## src/rtl/wide_add_sequencer.sv

```systemverilog
// wide_add_sequencer
//
// Adds or subtracts two NUM_WORDS x 32-bit operands by running them one
// 32-bit word at a time through an external 32-bit adder. Word 0 (bits
// [31:0]) goes first and the carry is threaded from word to word through a
// carry register. A result is presented NUM_WORDS cycles after acceptance
// and is held until the consumer takes it.
//
// Handshake (both sides): a transfer happens on a rising clk edge where
// valid and ready are both 1. in_ready is 1 only in IDLE. out_valid is 1
// only in DONE, and out_sum/out_cout/out_ovf hold stable until the edge
// that sees out_ready=1.
//
// Ports
//   clk, rst            clock, synchronous active-high reset
//   in_valid/in_ready   operand handshake
//   in_a, in_b          operands, W = 32*NUM_WORDS bits
//   in_cin              carry-in for add mode
//   in_sub              1: A-B, 0: A+B+cin
//   add_a/add_b/add_cin operands driven to the external 32-bit adder
//   add_sum/add_cout    combinational result from that adder
//   out_valid/out_ready result handshake
//   out_sum, out_cout   W-bit result and raw carry out of the last word
//   out_ovf             signed overflow flag
//   dbg_state           current FSM state (0 IDLE, 1 RUN, 2 DONE)
module wide_add_sequencer #(
  parameter int NUM_WORDS = 4
) (
  input  logic                      clk,
  input  logic                      rst,
  input  logic                      in_valid,
  output logic                      in_ready,
  input  logic [32*NUM_WORDS-1:0]   in_a,
  input  logic [32*NUM_WORDS-1:0]   in_b,
  input  logic                      in_cin,
  input  logic                      in_sub,
  output logic [31:0]               add_a,
  output logic [31:0]               add_b,
  output logic                      add_cin,
  input  logic [31:0]               add_sum,
  input  logic                      add_cout,
  output logic                      out_valid,
  input  logic                      out_ready,
  output logic [32*NUM_WORDS-1:0]   out_sum,
  output logic                      out_cout,
  output logic                      out_ovf,
  output logic [1:0]                dbg_state
);

  localparam int W  = 32 * NUM_WORDS;
  localparam int KW = $clog2(NUM_WORDS);

  typedef enum logic [1:0] {
    S_IDLE = 2'd0,
    S_RUN  = 2'd1,
    S_DONE = 2'd2
  } state_t;

  state_t          r_state;
  state_t          w_next;
  logic [W-1:0]    r_a;
  logic [W-1:0]    r_b;
  logic            r_sub;
  logic            r_cin;
  logic [KW-1:0]   r_k;
  logic            r_carry;
  logic [W-1:0]    r_sum;
  logic            r_ovf;

  logic [KW+4:0]   w_base;
  logic [31:0]     w_word_a;
  logic [31:0]     w_word_b;
  logic            w_last;
  logic            w_take;

  // Bit offset of word k; k*32 built by concatenation keeps widths exact.
  assign w_base   = {r_k, 5'b00000};
  assign w_word_a = r_a[w_base +: 32];
  // Subtraction is A + ~B + 1; the +1 enters as the word-0 carry-in.
  assign w_word_b = r_b[w_base +: 32] ^ {32{r_sub}};
  assign w_last   = (r_k == KW'(NUM_WORDS - 1));
  assign w_take   = in_valid && in_ready;

  // State register
  always_ff @(posedge clk) begin
    if (rst) begin
      r_state <= S_IDLE;
    end else begin
      r_state <= w_next;
    end
  end

  // Next state and FSM-decoded outputs
  always_comb begin
    w_next    = r_state;
    in_ready  = 1'b0;
    out_valid = 1'b0;
    add_a     = 32'd0;
    add_b     = 32'd0;
    add_cin   = 1'b0;
    case (r_state)
      S_IDLE: begin
        in_ready = 1'b1;
        if (in_valid) w_next = S_RUN;
      end
      S_RUN: begin
        add_a   = w_word_a;
        add_b   = w_word_b;
        add_cin = (r_k == '0) ? (r_sub ? 1'b1 : r_cin) : r_carry;
        if (w_last) w_next = S_DONE;
      end
      S_DONE: begin
        out_valid = 1'b1;
        if (out_ready) w_next = S_IDLE;
      end
      default: w_next = S_IDLE;
    endcase
  end

  // Operand capture is not reset: it is always reloaded before use.
  always_ff @(posedge clk) begin
    if (!rst && w_take) begin
      r_a   <= in_a;
      r_b   <= in_b;
      r_sub <= in_sub;
      r_cin <= in_cin;
    end
  end

  // Word sequencing and result registers
  always_ff @(posedge clk) begin
    if (rst) begin
      r_k     <= '0;
      r_carry <= 1'b0;
      r_sum   <= '0;
      r_ovf   <= 1'b0;
    end else if (w_take) begin
      r_k <= '0;
    end else if (r_state == S_RUN) begin
      r_sum[w_base +: 32] <= add_sum;
      r_carry             <= add_cout;
      r_k                 <= r_k + KW'(1);
      // On the top word, w_word_b[31] is the msb of the possibly inverted B.
      if (w_last) begin
        r_ovf <= (w_word_a[31] == w_word_b[31]) && (add_sum[31] != w_word_a[31]);
      end
    end
  end

  assign out_sum   = r_sum;
  assign out_cout  = r_carry;
  assign out_ovf   = r_ovf;
  assign dbg_state = r_state;

endmodule

```

## config.mk

```make
export PLATFORM = asap7
export DESIGN_NAME = wide_add_sequencer
export DESIGN_NICKNAME = d
export VERILOG_FILES = /design/src/rtl/wide_add_sequencer.sv
export SDC_FILE = /design/constraint.sdc
export NUM_CORES = 1
export LEC_CHECK = 0
export BUFFER_PORTS_ARGS = -buffer_cell BUFx4_ASAP7_75t_R
export CAP_MARGIN = 30
export CORE_MARGIN = 2.5
export CORE_UTILIZATION = 30
export CORNER = TC
export CTS_BUF_LIST = BUFx8_ASAP7_75t_R
export DETAILED_ROUTE_END_ITERATION = 16
export GPL_ROUTABILITY_DRIVEN = 0
export PLACE_DENSITY = 0.52
export SKIP_CTS_REPAIR_TIMING = 1
export SYNTH_ARGS = -nofsm -noshare
export SYNTH_HDL_FRONTEND = slang
export SYNTH_SLANG_ARGS = --single-unit
```

## constraint.sdc

```tcl
# times in ps, capacitances in fF
create_clock -name clk -period 312 [get_ports clk]
set_clock_uncertainty 5 [all_clocks]
set_input_delay 62.4 -clock clk [delete_from_list [all_inputs] [get_ports clk]]
set_output_delay 62.4 -clock clk [all_outputs]
set_load 5 [all_outputs]
```

# Word-level counts from Yosys, hierarchy flattened
# Cells that the tools add are included.
[classes]
n_addsub = 2
eq_ne = 8
n_shift = 4
muxes = 12
n_bitwise = 2
reduce_logical = 10
[ops]
columns = ["operator", "count"]
rows = [
  ["indexed part select 128 x 8 -> 32 bit", 2],
  ["bitwise mux 128 bit", 1],
  ["variable shift 32 x 9 -> 128 bit, first input constant", 1],
  ["indexed part select 32 x 9 -> 128 bit", 1],
  ["two-way mux 32 bit", 2],
  ["XOR 32 bit", 1],
  ["negation 7 -> 9 bit", 1],
  ["two-way mux 2 bit", 3],
  ["inequality test 2 bit, second input constant", 3],
  ["case mux 2 bit (3 select lines)", 1],
  ["AND reduction 3 bit", 2],
  ["two-way mux 1 bit", 5],
  ["== test 2 bit, second input constant", 2],
  ["zero test 2 bit", 2],
  ["logical AND 1 bit", 3],
  ["adder 2 x 1 -> 2 bit, second input constant", 1],
  ["== test 2 x 1 -> 1 bit, second input constant", 1],
  ["AND reduction 2 bit", 1],
  ["OR reduction 2 bit", 1],
  ["== test 1 bit", 1],
  ["zero test 1 bit", 1],
  ["inequality test 1 bit", 1],
  ["inverter 1 bit", 1],
]
[totals]
regBits = 392
in_bits = 295
word_cells = 47

# Logic depth before layout (Yosys ltp)
# Gate-level depths: netlist (run 1).
[logic_depth]
depth_word = 5
ltp_mapped = 8
mapped_depth_nobuf = 5

# Worst setup path before layout (run 1)
# No wires, ideal clock.
[synth_path]
kind = "register -> output"
from = "register r_k[1]"
to = "output add_b[29]"
arrival_time_ps = 246.1
required_ps = 244.6
setup_slack_ps = -1.5
stages_incl_launch_ff = 7
path_cell_list = "DFFHQNx1 -> INVx1 -> BUFx2 -> OA211x2 -> AO21x1 -> XNOR2x2 -> AND2x2"
[synth_between]
elab_chain_cells = 3
[synth_lines]
columns = ["element", "line_no", "source"]
rows = [
  ["start, declared", "65", "logic [KW-1:0] r_k;"],
  ["start signal, assigned", "142", "r_k <= r_k + KW'(1);"],
  ["indexed part select 128 x 8 -> 32 bit", "80", "assign w_word_b = r_b[w_base +: 32] ^ {32{r_sub}};"],
  ["XOR 32 bit", "80", ""],
  ["two-way mux 32 bit", "101", "case (r_state)"],
  ["end, declared", "38", "output logic [31:0] add_b,"],
]
# No other way between the ends.

# Worst setup path in the final report (run 1)
[layout_path]
from = "register r_k[0]"
to = "output add_a[12]"
[layout_between]
elab_chain_cells = 2
[layout_lines]
columns = ["element", "line_no", "source"]
rows = [
  ["indexed part select 128 x 8 -> 32 bit", "78", "assign w_word_a = r_a[w_base +: 32];"],
  ["two-way mux 32 bit", "101", ""],
  ["end, declared", "37", "output logic [31:0] add_a,"],
]
# No other way between the ends.

==> flow_metrics.py, run 1 <==
metrics = {
    "status": {
        "outcome": "complete, but fails checks",
        "violations": "negative setup slack",
    },
    "cts": {
        "cts_max_level": 2,
        "worstSkewPairLatency_ps": 89,
        "clk_pin_slew_ps": 16,
        "cts_sinks": 392,
        "cts_buffers": 51,
        "cts_tree": "built",
        "root_buffer": "BUFx8",
        "clockBufferDepth": 3,
    },
    "sta": {
        "tns_ps": -7781,
        "period_share": 1.38,
        "setup_viol_count_final": 120,
        "final_hold_viol_count": 0,
        "rsz0062_at_grt": "yes",
        "fin_ws_ps": -120,
        "tightest_slew_ps": 160,
        "max_freq_ghz": 2.31,
        "drv_slew": 0,
        "post-route-min-period_ps": 432,
        "slew_headroom": 0.501,
    },
    "logic_synthesis": {
        "ys_types": 28,
        "synth_cells": 1977,
        "synth_area_um2": 261,
        "yosysWarningCount": 1,
        "ys_ff_latch": 392,
        "yosys.area.top_type": "DFFHQNx1",
        "synth_fp_nets": 2272,
        "synth_area_per_cell_um2": 0.132,
        "ys_top_cells_by_area": "DFFHQNx1, OA211x2, AO21x2",
        "yosysTopAreaCellShare": 0.438,
        "seq_area_frac_synth": 0.438,
    },
    "place": {
        "dp_slack_ps": -39.3,
        "post-dp-hpwl_um": 5880,
        "placed_cells": 2646,
        "io_buffers": 493,
    },
    "route": {
        "dr.pass1.iters": 4,
        "wl_m4_um": 1090,
        "route.detailed.drc": 0,
        "via_per_inst": 6.53,
        "dr_wl_m3_um": 3250,
        "drt-m2-wl_um": 3120,
        "routed_wl_um": 8030,
        "drt_iter0_drc": 338,
        "via_count": 19758,
        "ant_nets": 0,
        "wl_per_cell_um": 2.66,
    },
    "floorplanning": {
        "core_area_um2": 858,
        "rows": 108,
        "dieWidth_um": 34.5,
        "die_height_um": 34.5,
        "initial_core_util": 0.304,
        "die_area_um2": 1190,
        "io_pins": 494,
    },
    "worst_setup_path": {
        "critPathLaunch": "r_k[0]$_SDFFE_PP0P_",
        "r2r_end": "out_sum[51]$_SDFFE_PP0P_",
        "crit_end": "add_a[12]",
        "r2r_cells": 7,
        "cp-start-kind": "flop",
        "cp.required_ps": 245,
        "crit_type": "flop to output pin",
        "regToRegSetupSlack_ps": -18,
        "arrival_ps": 365,
        "endpoint_kind": "output pin",
        "r2r-start": "r_k[0]$_SDFFE_PP0P_",
        "crit_fanout": 26,
    },
    "cells_and_area": {
        "multiInputGateArea_um2": 120,
        "syn_to_final_growth_pct": 33.9,
        "ff_latch_area_um2": 114,
        "layout-drive-gt1-share": 0.548,
        "final_cell_count_no_fill": 3024,
        "num_antenna_cells": 0,
        "n_fill_cell": 4217,
        "final_net_count": 3013,
    },
    "hold_path": {
        "hp-class": "input pin to flop",
    },
    "grt": {
        "grt_max_degree": 132,
        "track_usage": 0.0750,
        "grt_pass1_vias": 17151,
        "overflow": 0,
        "grt_pass1_wl_um": 11000,
    },
    "power": {
        "leakage_uw": 0.351,
        "power_density_nw_per_um2": 12500,
        "vdd_ir_drop_max_mv": 2.92,
    },
    "run": {
        "cap_viol_max_count": 0,
    },
}
[cell usage after synthesis (all sizes together)]
cell	n
NOR2	261
OA211	223
OAI21	31
OR5	2
AOI21	2
OR3	7
BUF	158
OA21	34
AND2	38
XNOR2	32
DFFHQN	392
AO221	1
AOI211	3
INV	231
AND4	2
AO21	297
OR2	36
NAND2	225
AND3	2
[through the flow]
step | power, uW | instance area, um^2 | util | hold slack (ps)
final | 4380 | 350 | 0.408 | 9.67
after global routing | 4530 | 350 | 0.408 | 1.48
after global placement | 3060 | 310 | 0.362 | 66.0
after CTS | 4310 | 323 | 0.376 | -15.3
after floorplan | 2800 | 261 | - | 63.5
after detailed placement | 3060 | 310 | 0.362 | 65.8
[cells in the final DEF (no fill, tap or decap), types with 11 or more instances in the layout]
master and instances:
BUFx3 28, NAND2x1 223, BUFx12f 14, XNOR2x1 21
OA21x2 34, BUFx2 262, OR2x2 35, OAI21x1 31
BUFx4 461, AND2x2 30, XNOR2x2 11, DFFHQNx1 389
NOR2x1 261, INVx1 245, BUFx6f 65, AO21x2 240
AO21x1 57, OA211x2 223, BUFx8 66
[flip-flops by register name, summed over array words and instances (netlist names)]
name,cells
out_ovf,1
dbg_state,2
r_cin,1
r_b,128
out_sum,128
r_k,2
r_a,128
out_cout,1
r_sub,1
[layer usage]
metal / global-route usage / vias up / share of wire
M7: 0 / - / 0
M6: 0 / 0 / 0
M5: 0.0374 / 2 / 0.072
M4: 0.0540 / 349 / 0.14
M3: 0.123 / 1131 / 0.40
M2: 0.160 / 10416 / 0.39
M1: - / 7860 / -
[cell type report]
cell class / count / share of cell area
sequential: 392 / 0.327
tap: 271 / 0.0226
clock inverter: 24 / 0.00325
inverter: 231 / 0.0293
multi-input combinational: 1196 / 0.343
clock buffer: 64 / 0.0320
timing repair buffer: 846 / 0.243
[power by group]
group / leakage (uW) / switching, uW / total (uW) / internal [uW]
combinational: 0.245 / 485 / 1180 / 690
clock: 0.0160 / 555 / 1260 / 704
sequential: 0.0891 / 154 / 1950 / 1790
total: 0.351 / 1190 / 4380 / 3190
[kinds of logic (layout without fill, tap and decap cells)]
kind of cell    count (synthesis)  after routing  share of synthesized area
buf+inv                       389           1165                      0.106
xor+xnor                       32             32                     0.0208
flops                         392            392                      0.438
compound gates                591            591                      0.243
simple gates                  573            573                      0.193
[how the worst min path moves through the flow]
stage	to	cells past startpoint	slack, ps	startpoint
floorplan	r_b[31]$_DFFE_PP_	2	63	r_b[31]$_DFFE_PP_
global placement	r_b[31]$_DFFE_PP_	2	66	r_b[31]$_DFFE_PP_
detailed placement	r_b[31]$_DFFE_PP_	2	66	r_b[31]$_DFFE_PP_
CTS	dbg_state[1]$_SDFFE_PP0P_	2	-15	rst
global route	out_sum[57]$_SDFFE_PP0P_	2	1	add_sum[25]
finish	out_sum[90]$_SDFFE_PP0P_	2	10	add_sum[26]
[worst max-delay path: stages (launching register included)]
cell and delay (ps):
DFFHQNx3 70, BUFx12f 26, BUFx6f 26, BUFx12f 34, NAND2x1 10, OA211x2 35
OA21x2 27, BUFx4 32
(Power assumes the default switching activity.)
==> run 2, diff against run 1 <==
==> constraint.sdc (replaced) <==
# times in ps, capacitances in fF
create_clock -name clk -period 480 [get_ports clk]
set_clock_uncertainty 5 [all_clocks]
set_input_delay 96 -clock clk [delete_from_list [all_inputs] [get_ports clk]]
set_output_delay 96 -clock clk [all_outputs]
set_load 5 [all_outputs]
==> run 2 against run 1 <==
Effect of this change:
- the run now ends clean
- final cell count is 10% lower
- die area stayed put
- hold slack better by 15 ps
- register-to-register slack better by 130 ps
- routed wire length is 3.4% lower
- non-clock buffer count is 302 lower
- largest cell class unchanged
- count of clock-buffer cells in the layout is 3 higher
- first-iteration DRC count is 7.1% higher
- largest power group unchanged
- critical path depth is 1 higher
- final area is 7.4% lower
- sequential power is 35% lower
==> flow_metrics.py, run 2 (synthesis results as in run 1) <==
metrics = {
    "status": {
        "outcome": "complete, no violations",
    },
    "grt": {
        "grt_pass1_wl_um": 10900,
        "grt_max_degree": 132,
        "grt_pass1_vias": 17047,
        "overflow": 0,
        "track_usage": 0.0744,
    },
    "worst_setup_path": {
        "crit_type": "flop to output pin",
        "endpoint_kind": "output pin",
        "arrival_ps": 369,
        "cp.required_ps": 379,
        "cp-start-kind": "flop",
        "r2r_end": "r_b[87]$_DFFE_PP_",
        "crit_end": "add_b[6]",
        "r2r-start": "dbg_state[1]$_SDFFE_PP0P_",
        "crit_fanout": 24,
        "regToRegSetupSlack_ps": 117,
        "r2r_cells": 5,
        "critPathLaunch": "r_k[0]$_SDFFE_PP0P_",
    },
    "power": {
        "p_sw_frac": 0.269,
        "p_int_uw": 2050,
        "power_density_nw_per_um2": 8650,
        "p_clk_frac": 0.298,
        "leakage_uw": 0.315,
        "power.share.sequential": 0.452,
        "pwr-share-comb": 0.251,
        "vdd_ir_drop_max_mv": 2.84,
        "p_sw_uw": 753,
        "p_total_uw": 2800,
    },
    "cells_and_area": {
        "final_net_count": 2710,
        "final_cell_count_no_fill": 2723,
        "fin_area_um2": 324,
        "layout_commonest_cell": "BUFx4",
        "num_antenna_cells": 0,
        "layout-drive-gt1-share": 0.492,
        "syn_to_final_growth_pct": 24.0,
        "layout_common_cells": "BUFx4, DFFHQNx1, NOR2x1",
        "n_fill_cell": 4167,
    },
    "sta": {
        "final_hold_viol_count": 0,
        "setup_viol_count_final": 0,
        "period_share": 0.979,
        "slew_headroom": 0.342,
        "rsz0062_at_grt": "yes",
        "tightest_slew_ps": 211,
        "max_freq_ghz": 2.13,
        "post-route-min-period_ps": 470,
        "drv_slew": 0,
    },
    "route": {
        "via_count": 18351,
        "wl_per_cell_um": 2.85,
        "routed_wl_um": 7760,
        "route.detailed.drc": 0,
        "dr.pass1.iters": 4,
        "drt_iter0_drc": 362,
        "via_per_inst": 6.74,
        "ant_nets": 0,
    },
    "cts": {
        "worstSkewPairLatency_ps": 89,
        "cts_max_level": 2,
        "clk_pin_slew_ps": 15,
        "root_buffer": "BUFx8",
        "cts_tree": "built",
        "cts_sinks": 392,
        "clockBufferDepth": 3,
        "cts_buffers": 50,
    },
    "place": {
        "placed_cells": 2623,
        "dpl-instance-area_um2": 308,
        "post-dp-hpwl_um": 5730,
        "io_buffers": 493,
    },
    "floorplanning": {
        "core_area_um2": 858,
        "initial_core_util": 0.304,
        "die_height_um": 34.5,
        "rows": 108,
        "die_area_um2": 1190,
        "io_pins": 494,
        "dieWidth_um": 34.5,
    },
    "run": {
        "cap_viol_max_count": 0,
    },
    "hold_path": {
        "hp-class": "input pin to flop",
    },
}
run 2: cell count changes in the layout (fill, tap and decap cells not counted), moves of 7 or more:
cell	before	now
BUFx12f	14	7
BUFx6f	65	21
BUFx3	28	16
BUFx4	461	482
BUFx2	262	0
run 2: how the worst min path moves through the flow:
stage | from | endpoint | slack [ps] | depth (start not counted)
finish | rst | dbg_state[1]$_SDFFE_PP0P_ | 25 | 2
global route | rst | dbg_state[1]$_SDFFE_PP0P_ | 17 | 2
CTS | rst | dbg_state[1]$_SDFFE_PP0P_ | 17 | 2
detailed placement | r_b[33]$_DFFE_PP_ | r_b[33]$_DFFE_PP_ | 65 | 2
global placement | r_b[33]$_DFFE_PP_ | r_b[33]$_DFFE_PP_ | 65 | 2
floorplan | r_b[31]$_DFFE_PP_ | r_b[31]$_DFFE_PP_ | 63 | 2
run 2: worst max-delay path, stage by stage (launching register included):
cell and delay [ps]:
DFFHQNx3 76, BUFx3 28, BUFx16f 24, OR2x2 29, OAI21x1 9, AO21x1 24
XNOR2x2 35, AND2x2 19, BUFx4 30
run 2: area by class of cell:
| type | instances | area, um^2 | share of cell area |
|---|---|---|---|
| multi-input cells | 1196 | 119 | 0.369 |
| flip-flops and latches | 392 | 114 | 0.353 |
| repair buffers | 544 | 59.2 | 0.183 |
| clock buffers | 67 | 11.7 | 0.0362 |
| inverters | 231 | 10.2 | 0.0316 |
| well taps | 271 | 7.90 | 0.0244 |
| clock inverters | 22 | 1.04 | 0.00320 |
run 2: per-stage QoR:
step	utilization	TNS, ps	worst slack (ps)	hold slack [ps]
after floorplan	-	0	133	63.5
after global placement	0.358	0	80.9	65.5
after detailed placement	0.358	0	80.2	65.2
after CTS	0.373	-777	-23.4	16.5
after global routing	0.377	-88.7	-7.67	16.7
final	0.377	0	9.92	25.0
run 2: power by group through the flow:
stage / logic [uW] / registers (uW) / clock network (uW)
floorplan: 539 / 1280 / 0
global placement: 690 / 1290 / 0
detailed placement: 692 / 1290 / 0
CTS: 696 / 1270 / 852
global route: 738 / 1270 / 887
finish: 702 / 1260 / 834
run 2: metal layers:
layer  up-vias  wire length [um]  global-route usage
M5           4               645              0.0367
M4         366              1220              0.0595
M1        7254                 -                   -
M2        9647              2850               0.151
M7           -                 0                   0
M6           0                 0                   0
M3        1080              3040               0.124
==> run 3, diff against run 2 <==
--- a/config.mk
+++ b/config.mk
@@ -14,6 +14,7 @@
 export DETAILED_ROUTE_END_ITERATION = 16
 export GPL_ROUTABILITY_DRIVEN = 0
 export PLACE_DENSITY = 0.52
+export SETUP_SLACK_MARGIN = 10.0
 export SKIP_CTS_REPAIR_TIMING = 1
 export SYNTH_ARGS = -nofsm -noshare
 export SYNTH_HDL_FRONTEND = slang
==> constraint.sdc (replaced) <==
# times in ps, capacitances in fF
create_clock -name clk -period 470 [get_ports clk]
set_clock_uncertainty 5 [all_clocks]
set_input_delay 94 -clock clk [delete_from_list [all_inputs] [get_ports clk]]
set_output_delay 94 -clock clk [all_outputs]
set_load 5 [all_outputs]
==> run 3 against run 2 <==
Effect of this change:
- the flow now finishes with violations (negative setup slack)
- largest cell class unchanged
- sequential power is essentially flat
- non-clock buffer count grew 8
- hold slack gained 1.6 ps
- sequential cell count is the same
- clock power grew 1%
- via count grew 0.17%
- register-to-register slack lost 33 ps
- first-iteration DRC count grew 14%
- global-route usage shrank 0.079 points
- routed wire length grew 2.2%
- total power grew 2.6%
- critical endpoint is now add_b[30]
==> flow_metrics.py, run 3 (synthesis results as in run 1) <==
metrics = {
    "cts": {
        "cts_max_level": 2,
        "clockBufferDepth": 3,
        "clk_pin_slew_ps": 15,
        "cts_buffers": 51,
        "cts_sinks": 392,
        "worstSkewPairLatency_ps": 87,
        "cts_tree": "built",
        "root_buffer": "BUFx8",
    },
    "place": {
        "io_buffers": 493,
        "placed_cells": 2618,
        "dp_slack_ps": 40.6,
        "post-dp-hpwl_um": 5670,
    },
    "route": {
        "drt_iter0_drc": 414,
        "routed_wl_um": 7930,
        "route.detailed.drc": 0,
        "via_per_inst": 6.73,
        "via_count": 18382,
        "ant_nets": 0,
        "wl_per_cell_um": 2.90,
        "dr.pass1.iters": 4,
    },
    "worst_setup_path": {
        "endpoint_kind": "output pin",
        "cp.required_ps": 371,
        "crit_fanout": 25,
        "crit_type": "flop to output pin",
        "cp-start-kind": "flop",
        "arrival_ps": 381,
    },
    "grt": {
        "track_usage": 0.0736,
        "overflow": 0,
        "grt_pass1_vias": 17072,
        "grt_max_degree": 132,
        "grt_pass1_wl_um": 10800,
    },
    "cells_and_area": {
        "final_net_count": 2719,
        "final_util": 0.381,
        "num_antenna_cells": 0,
        "final_cell_count_no_fill": 2732,
        "layout_common_cells": "BUFx4, DFFHQNx1, NOR2x1",
        "n_fill_cell": 4219,
        "layout_commonest_cell": "BUFx4",
        "syn_to_final_growth_pct": 25.2,
        "layout-drive-gt1-share": 0.497,
    },
    "power": {
        "leakage_uw": 0.323,
        "pwr-share-comb": 0.256,
        "vdd_ir_drop_max_mv": 2.03,
        "p_sw_uw": 781,
        "p_clk_frac": 0.294,
        "p_int_uw": 2090,
        "p_sw_frac": 0.272,
        "power_density_nw_per_um2": 8780,
        "p_total_uw": 2870,
        "power.share.sequential": 0.450,
    },
    "sta": {
        "tightest_slew_ps": 261,
        "setup_viol_count_final": 35,
        "post-route-min-period_ps": 480,
        "rsz0062_at_grt": "yes",
        "final_hold_viol_count": 0,
        "period_share": 1.02,
        "fin_ws_ps": -10.1,
        "max_freq_ghz": 2.08,
        "slew_headroom": 0.185,
        "holdWs_ps": 26.6,
        "drv_slew": 0,
    },
    "status": {
        "violations": "negative setup slack",
        "outcome": "complete, but fails checks",
    },
    "run": {
        "cap_viol_max_count": 0,
    },
    "floorplanning": {
        "rows": 108,
        "die_area_um2": 1190,
        "initial_core_util": 0.304,
        "dieWidth_um": 34.5,
        "die_height_um": 34.5,
        "io_pins": 494,
        "core_area_um2": 858,
    },
    "hold_path": {
        "hp-class": "input pin to flop",
    },
}
## run 3: layout make-up
type	count	area, um^2	share of cell area
clock inverters	25	1.20	0.00366
flip-flops and latches	392	114	0.350
inverters	231	10.2	0.0313
well taps	271	7.90	0.0242
clock buffers	65	11.4	0.0348
repair buffers	552	62.0	0.190
multi-input cells	1196	120	0.367
## run 3: power by group through the flow
stage | Clock, uW | Combinational (uW) | Sequential [uW]
5_1_grt | 897 | 772 | 1300
6_report | 845 | 735 | 1290
4_1_cts | 862 | 706 | 1290
3_5_place_dp | 0 | 703 | 1320
3_3_place_gp | 0 | 701 | 1320
2_1_floorplan | 0 | 551 | 1310
## run 3: critical path, stage by stage, from the launching register on
cell and delay (ps):
DFFHQNx3 91, BUFx24 42, OR2x2 33, OAI21x1 8, AO21x1 22, XNOR2x2 35
AND2x2 20, BUFx4 30
## run 3: final timing paths
| path | from | to | slack, ps | cells after the start |
|---|---|---|---|---|
| worst max register to register | r_k[0]$_SDFFE_PP0P_ | out_sum[106]$_SDFFE_PP0P_ | 84 | 6 |
| worst max-delay path | r_k[0]$_SDFFE_PP0P_ | add_b[30] | -10 | 7 |
| worst min register to register | r_b[35]$_DFFE_PP_ | r_b[35]$_DFFE_PP_ | 67 | 2 |
| worst min-delay path | rst | dbg_state[1]$_SDFFE_PP0P_ | 27 | 2 |
## run 3: metrics by stage
stage,TNS (ps),instance area (um^2)
2_1_floorplan,0,261
3_3_place_gp,0,306
3_5_place_dp,0,306
4_1_cts,-1484,319
5_1_grt,-875,327
6_report,-133,327
## run 3: per-layer routing
metal,vias up,GRT usage,routed length [um],part of all wire
M1,7278,-,-,-
M2,9665,0.155,3050,0.38
M3,1065,0.118,3070,0.39
M4,366,0.0545,1140,0.14
M6,0,0,0,0
M5,8,0.0398,675,0.085
M7,-,0,0,0
